## src/rtl/spatten_run_ctrl.sv

```systemverilog
// spatten_run_ctrl: host run controller that starts the accelerator, waits for completion,
// captures baseline/pipelined cycle counts and reports the improvement in hundredths of a
// percent. Optional WAIT-state abort is enabled by defining SPATTEN_RUN_TIMEOUT_EN.
module spatten_run_ctrl #(
    parameter logic [31:0] TIMEOUT_CYCLES = 32'd2000
) (
    input  logic        clk,
    input  logic        rst,
    input  logic        go,
    output logic        busy,
    output logic        acc_start,
    input  logic        acc_done,
    input  logic [63:0] base_cycles_in,
    input  logic [63:0] pipe_cycles_in,
    output logic        res_valid,
    input  logic        res_ready,
    output logic [63:0] res_base,
    output logic [63:0] res_pipe,
    output logic [31:0] res_impr,
    output logic        res_timeout
);
    typedef enum logic [2:0] {IDLE, START, WAIT, CAPTURE, DIVIDE, REPORT} state_t;

    state_t      state_q, state_d;
    logic [63:0] base_q, base_d, pipe_q, pipe_d, rem_q, rem_d, diff;
    logic [31:0] impr_q, impr_d;
    logic [79:0] quo_q, quo_d;
    logic [6:0]  dcnt_q, dcnt_d;
    logic [64:0] trial;
    logic        ge;
`ifdef SPATTEN_RUN_TIMEOUT_EN
    logic [31:0] cnt_q, cnt_d;
    logic        to_q, to_d;
`endif

    if (TIMEOUT_CYCLES < 32'd1) begin : g_bad_timeout
        $error("TIMEOUT_CYCLES must be at least 1");
    end

    // Next-state and datapath: quo_q holds the numerator and shifts in quotient bits during DIVIDE
    always_comb begin
        state_d = state_q;
        base_d  = base_q;
        pipe_d  = pipe_q;
        impr_d  = impr_q;
        rem_d   = rem_q;
        quo_d   = quo_q;
        dcnt_d  = dcnt_q;
`ifdef SPATTEN_RUN_TIMEOUT_EN
        cnt_d   = cnt_q;
        to_d    = to_q;
`endif
        diff    = base_cycles_in > pipe_cycles_in ? base_cycles_in - pipe_cycles_in : 64'd0;
        trial   = {rem_q, quo_q[79]};
        ge      = trial >= {1'b0, base_q};
        case (state_q)
            IDLE: state_d = go ? START : IDLE;
            START: begin
                state_d = WAIT;
`ifdef SPATTEN_RUN_TIMEOUT_EN
                cnt_d   = '0;
`endif
            end
            WAIT: begin
                if (acc_done) begin
                    state_d = CAPTURE;
`ifdef SPATTEN_RUN_TIMEOUT_EN
                end else if (cnt_q == TIMEOUT_CYCLES - 32'd1) begin
                    state_d = REPORT;
                    to_d    = 1'b1;
                    base_d  = '0;
                    pipe_d  = '0;
                    impr_d  = '0;
                end else begin
                    cnt_d   = cnt_q + 32'd1;
`endif
                end
            end
            CAPTURE: begin
                base_d  = base_cycles_in;
                pipe_d  = pipe_cycles_in;
                impr_d  = '0;
                rem_d   = '0;
                quo_d   = {16'd0, diff} * 80'd10000;
                dcnt_d  = '0;
                state_d = base_cycles_in == 64'd0 ? REPORT : DIVIDE;
`ifdef SPATTEN_RUN_TIMEOUT_EN
                to_d    = 1'b0;
`endif
            end
            DIVIDE: begin
                rem_d   = ge ? 64'(trial - {1'b0, base_q}) : trial[63:0];
                quo_d   = {quo_q[78:0], ge};
                dcnt_d  = dcnt_q + 7'd1;
                if (dcnt_q == 7'd79) begin
                    state_d = REPORT;
                    impr_d  = {quo_q[30:0], ge};
                end
            end
            REPORT: state_d = res_ready ? IDLE : REPORT;
            default: state_d = IDLE;
        endcase
    end

    // State and datapath registers; reset abandons any run in progress
    always_ff @(posedge clk or posedge rst) begin
        if (rst) begin
            state_q <= IDLE;
            base_q  <= '0;
            pipe_q  <= '0;
            impr_q  <= '0;
            rem_q   <= '0;
            quo_q   <= '0;
            dcnt_q  <= '0;
`ifdef SPATTEN_RUN_TIMEOUT_EN
            cnt_q   <= '0;
            to_q    <= 1'b0;
`endif
        end else begin
            state_q <= state_d;
            base_q  <= base_d;
            pipe_q  <= pipe_d;
            impr_q  <= impr_d;
            rem_q   <= rem_d;
            quo_q   <= quo_d;
            dcnt_q  <= dcnt_d;
`ifdef SPATTEN_RUN_TIMEOUT_EN
            cnt_q   <= cnt_d;
            to_q    <= to_d;
`endif
        end
    end

    assign busy      = state_q != IDLE;
    assign acc_start = state_q == START;
    assign res_valid = state_q == REPORT;
    assign res_base  = base_q;
    assign res_pipe  = pipe_q;
    assign res_impr  = impr_q;
`ifdef SPATTEN_RUN_TIMEOUT_EN
    assign res_timeout = to_q;
`else
    assign res_timeout = 1'b0;
`endif
endmodule

```

## config.mk

```make
export PLATFORM = asap7
export DESIGN_NAME = spatten_run_ctrl
export DESIGN_NICKNAME = d
export VERILOG_FILES = /design/src/rtl/spatten_run_ctrl.sv
export SDC_FILE = /design/constraint.sdc
export NUM_CORES = 2
export LEC_CHECK = 0
export BUFFER_PORTS_ARGS = -buffer_cell BUFx2_ASAP7_75t_R
export CAP_MARGIN = 25
export CORE_MARGIN = 0.75
export CORE_UTILIZATION = 40
export CORNER = WC
export CTS_CLUSTER_SIZE = 14
export DETAILED_ROUTE_END_ITERATION = 10
export PLACE_DENSITY = 0.62
export SYNTH_ARGS = -nofsm -noshare
export SYNTH_HDL_FRONTEND = slang
export SYNTH_SLANG_ARGS = --single-unit
```

## constraint.sdc

```tcl
# times in ps, capacitances in fF
create_clock -name clk -period 2090 [get_ports clk]
set_input_delay 418 -clock clk [delete_from_list [all_inputs] [get_ports clk]]
set_output_delay 418 -clock clk [all_outputs]
set_load 2 [all_outputs]
```

==> results.md <==
* DRC Markers at 0
* Startpoint type of the worst setup path: input pin
* Time the final worst path needs with I/O delays and setup at 2038 ps
* Post-Layout Cell Count at 5,507
* Cell area after placement at 596 sq um
* Worst endpoint required time at 2195 ps
* Total routed wire length on the M2 layer at 5010 microns
* Power per unit of standard cell area at 3000 nW/um^2
* Worst min path class: reg2reg
* Floorplan die width at 37.0 microns
* Floorplan row count at 131
* Detailed-route via count at 40,456
* Initial Utilization at 40.1%
* M3 WL at 6730 microns
* Arr. time, crit path at 2143 ps
* Number of buffers on the longest clock path at 3
* Fmax achieved at 491 MHz
* Synthesis-to-finish area growth at 20.2%
* Total Die Area at 1370 sq um
* Post-synthesis cell type count at 52
* Vias in the first global route at 36,062
* Worst slew margin relative to its limit at 12.7%
* Register bit count reported by yosys at 314
* Fillers at 6,666
* Count of mapped cells out of synthesis at 3,917
* Final worst hold slack at 84.2 ps
* Critical Setup Path Class: in2reg
* Fin nets at 5,492
* Maximum number of pins on one net before global-route repair at 75
* Final cycle utilization of the critical path at 97.5%
* Amount of wire on M4 after detailed routing at 1590 microns
* Area of all placed cells without fillers at 605 sq um
* Core Area at 1250 sq um
* GP Congestion at 0.648
* Detail-routed net length per standard cell at 2.51 microns
* Most used flip-flop cell after synthesis: DFFASRHQNx1_ASAP7_75t_R
* IO buf count at 295
* Final hold viol count at 0
* M3 track demand over resource in global routing at 24.7%
* Result of the run: completed
* Worst-margin pin slew at 279 ps
* Reported max-cap violation count at 0
* Slowest stage cell on the critical path: FAx1_ASAP7_75t_R
* Max VDD drop at 1380 uV
* Drt pass-1 iters at 4
* Leading cell type in the layout, fill and taps excluded: BUFx2_ASAP7_75t_R
* Inserted Clock Buffers at 26
* Global-route total usage across every layer at 12.0%
* Kind of end point of the critical path: flop
* Clock-pin slew of the registers on the worst-case setup and hold paths at 19 ps
* 1st-iter DRT viols at 938
* Top-level port count at 297
* Setup TNS at 0 ps
* Global-route track usage on M2 at 28.4%
* Leakage Power at 6730 nW
* GR Overflow Total at 0
* Antenna viol nets, final at 0
* Cell area after synthesis at 504 sq um
* Total wire length after detailed routing at 13,800 microns
* CTS root buffer: BUFx8_ASAP7_75t_R
* CTS H-tree depth at 1
* CTS tree: built
* Grt peak-use layer: M2
* RSZ-0062 raised after global routing: no
* Final max-slew violation count at 0
* Post-placement cell count at 5,475
* Crit path max fanout at 25
* Clk sinks at 314
* DR vias/cell at 7.35
* Die Y at 37.0 microns
* DPL Wire Length at 11,800 microns
* Warnings, synthesis at 1
* Commonest cells after routing, fill and taps aside: BUFx2_ASAP7_75t_R (986), INVx1_ASAP7_75t_R (520), XNOR2x2_ASAP7_75t_R (326)
* CP max stage delay at 106 ps
* Sequential fraction of the synthesis area at 23.6%
* Syn avg cell area at 0.129 sq um
* Skew-Pair Late Insertion Delay at 153 ps
* Ratio of cells with drive above 1 in the final layout at 49.8%
* Grt M4 use at 2.74%
* Worst clock skew on the final layout at 20.1 ps
* Global-route wire length before repair at 20,500 microns
* Post-synth ARST share at 100%
* Count of final setup violators at 0
* Register-to-register setup slack at 803 ps
* Antenna diodes at 0
what timing repair did:
action,in CTS,in global routing
resized for setup,0,2
endpoints found under the setup margin,0,2
setup buffers,0,2
hold buffers,0,0
hold endpoints to repair,0,0
cells in the mapped netlist, types with 5 or more instances:
library cell	number	area share (%)
AND2x2_ASAP7_75t_R	306	5.3
AND3x1_ASAP7_75t_R	168	2.9
AND4x1_ASAP7_75t_R	52	1.1
AND5x1_ASAP7_75t_R	7	0.16
AO211x2_ASAP7_75t_R	5	0.23
AO21x1_ASAP7_75t_R	277	4.8
AO221x1_ASAP7_75t_R	32	0.93
AO22x1_ASAP7_75t_R	21	0.55
AO31x2_ASAP7_75t_R	7	0.32
AO32x1_ASAP7_75t_R	66	1.5
AOI211x1_ASAP7_75t_R	8	0.28
AOI21x1_ASAP7_75t_R	34	0.79
AOI221x1_ASAP7_75t_R	9	0.36
AOI22x1_ASAP7_75t_R	5	0.14
BUFx2_ASAP7_75t_R	165	2.4
BUFx3_ASAP7_75t_R	11	0.19
DFFASRHQNx1_ASAP7_75t_R	314	24
FAx1_ASAP7_75t_R	182	7.4
INVx1_ASAP7_75t_R	523	4.5
INVx2_ASAP7_75t_R	8	0.093
MAJx2_ASAP7_75t_R	135	3.5
NAND2x1_ASAP7_75t_R	202	3.5
NAND3x1_ASAP7_75t_R	22	0.70
NOR2x1_ASAP7_75t_R	104	1.8
OA211x2_ASAP7_75t_R	64	1.5
OA21x2_ASAP7_75t_R	202	4.1
OA22x2_ASAP7_75t_R	7	0.20
OAI21x1_ASAP7_75t_R	58	1.3
OAI22x1_ASAP7_75t_R	124	3.6
OR2x2_ASAP7_75t_R	167	2.9
OR3x1_ASAP7_75t_R	40	0.69
OR4x1_ASAP7_75t_R	18	0.36
OR5x1_ASAP7_75t_R	8	0.19
XNOR2x1_ASAP7_75t_R	10	0.35
XNOR2x2_ASAP7_75t_R	326	10
XOR2x2_ASAP7_75t_R	193	6.1
kinds of logic after synthesis:
group / share of synthesized area [%]
flops: 23.6
compound gates: 21.1
other cells: 0.0174
simple gates: 20.0
buf+inv: 7.34
xor+xnor: 17.0
fa+ha+maj: 10.9
stage by stage:
stage / power [mW] / utilization (%) / worst slack, ps
after detailed placement: 1.70 / 47.5 / -105
after global placement: 1.69 / 47.5 / -89.7
final: 1.82 / 48.3 / 52.1
after floorplan: 1.32 / - / -65.9
after global routing: 1.90 / 48.3 / 1.58
after CTS: 1.82 / 48.2 / 48.2
layer usage:
metal	share of wire (%)	up-vias
M5	3.4	2
M6	0.0072	0
M4	11	317
M3	49	2412
M1	-	14834
M7	0	-
M2	36	22891
critical path: cells and delay by family:
family | cells | cell delay, ps
XOR/XNOR | 2 | 122
buffers and inverters | 9 | 350
AO/OA/AOI/OAI | 13 | 452
AND/OR/NAND/NOR | 10 | 398
adder cells (fa/ha/maj) | 5 | 392
sequential cells by signal (all words and copies together), names as in the netlist:
| name | count |
|---|---|
| dcnt_q | 7 |
| quo_q | 80 |
| rem_q | 64 |
| res_base | 64 |
| res_impr | 32 |
| res_pipe | 64 |
| state_q | 3 |
area by class of cell:
type,instances,area (sq um),area share (%)
clock inverters,2,0.627,0.104
clock buffers,28,8.25,1.36
multi-input cells,2889,348,57.5
inverters,532,23.6,3.90
tie cells,315,13.8,2.28
well taps,328,9.56,1.58
flip-flops and latches,314,119,19.7
repair buffers,1099,82.8,13.7
final timing paths:
| check | startpoint | end | cells after the start |
|---|---|---|---|
| max | base_cycles_in[0] | quo_q[71] | 39 |
| min reg2reg | res_impr[20] | res_impr[20] | 1 |
| max reg2reg | rem_q[7] | rem_q[2] | 20 |
| min in group asynchronous | rst | res_base[53] | 2 |
| min | res_impr[20] | res_impr[20] | 1 |
| max in group asynchronous | rst | res_impr[1] | 4 |
where the power goes:
part	switching, mW	total [mW]	leakage (nW)	internal (mW)
Sequential	0.0416	0.231	704	0.188
Clock	0.0537	0.121	187	0.0674
Combinational	0.669	1.47	5840	0.792
Total	0.765	1.82	6730	1.05
Power figures use the tool's default switching activity.
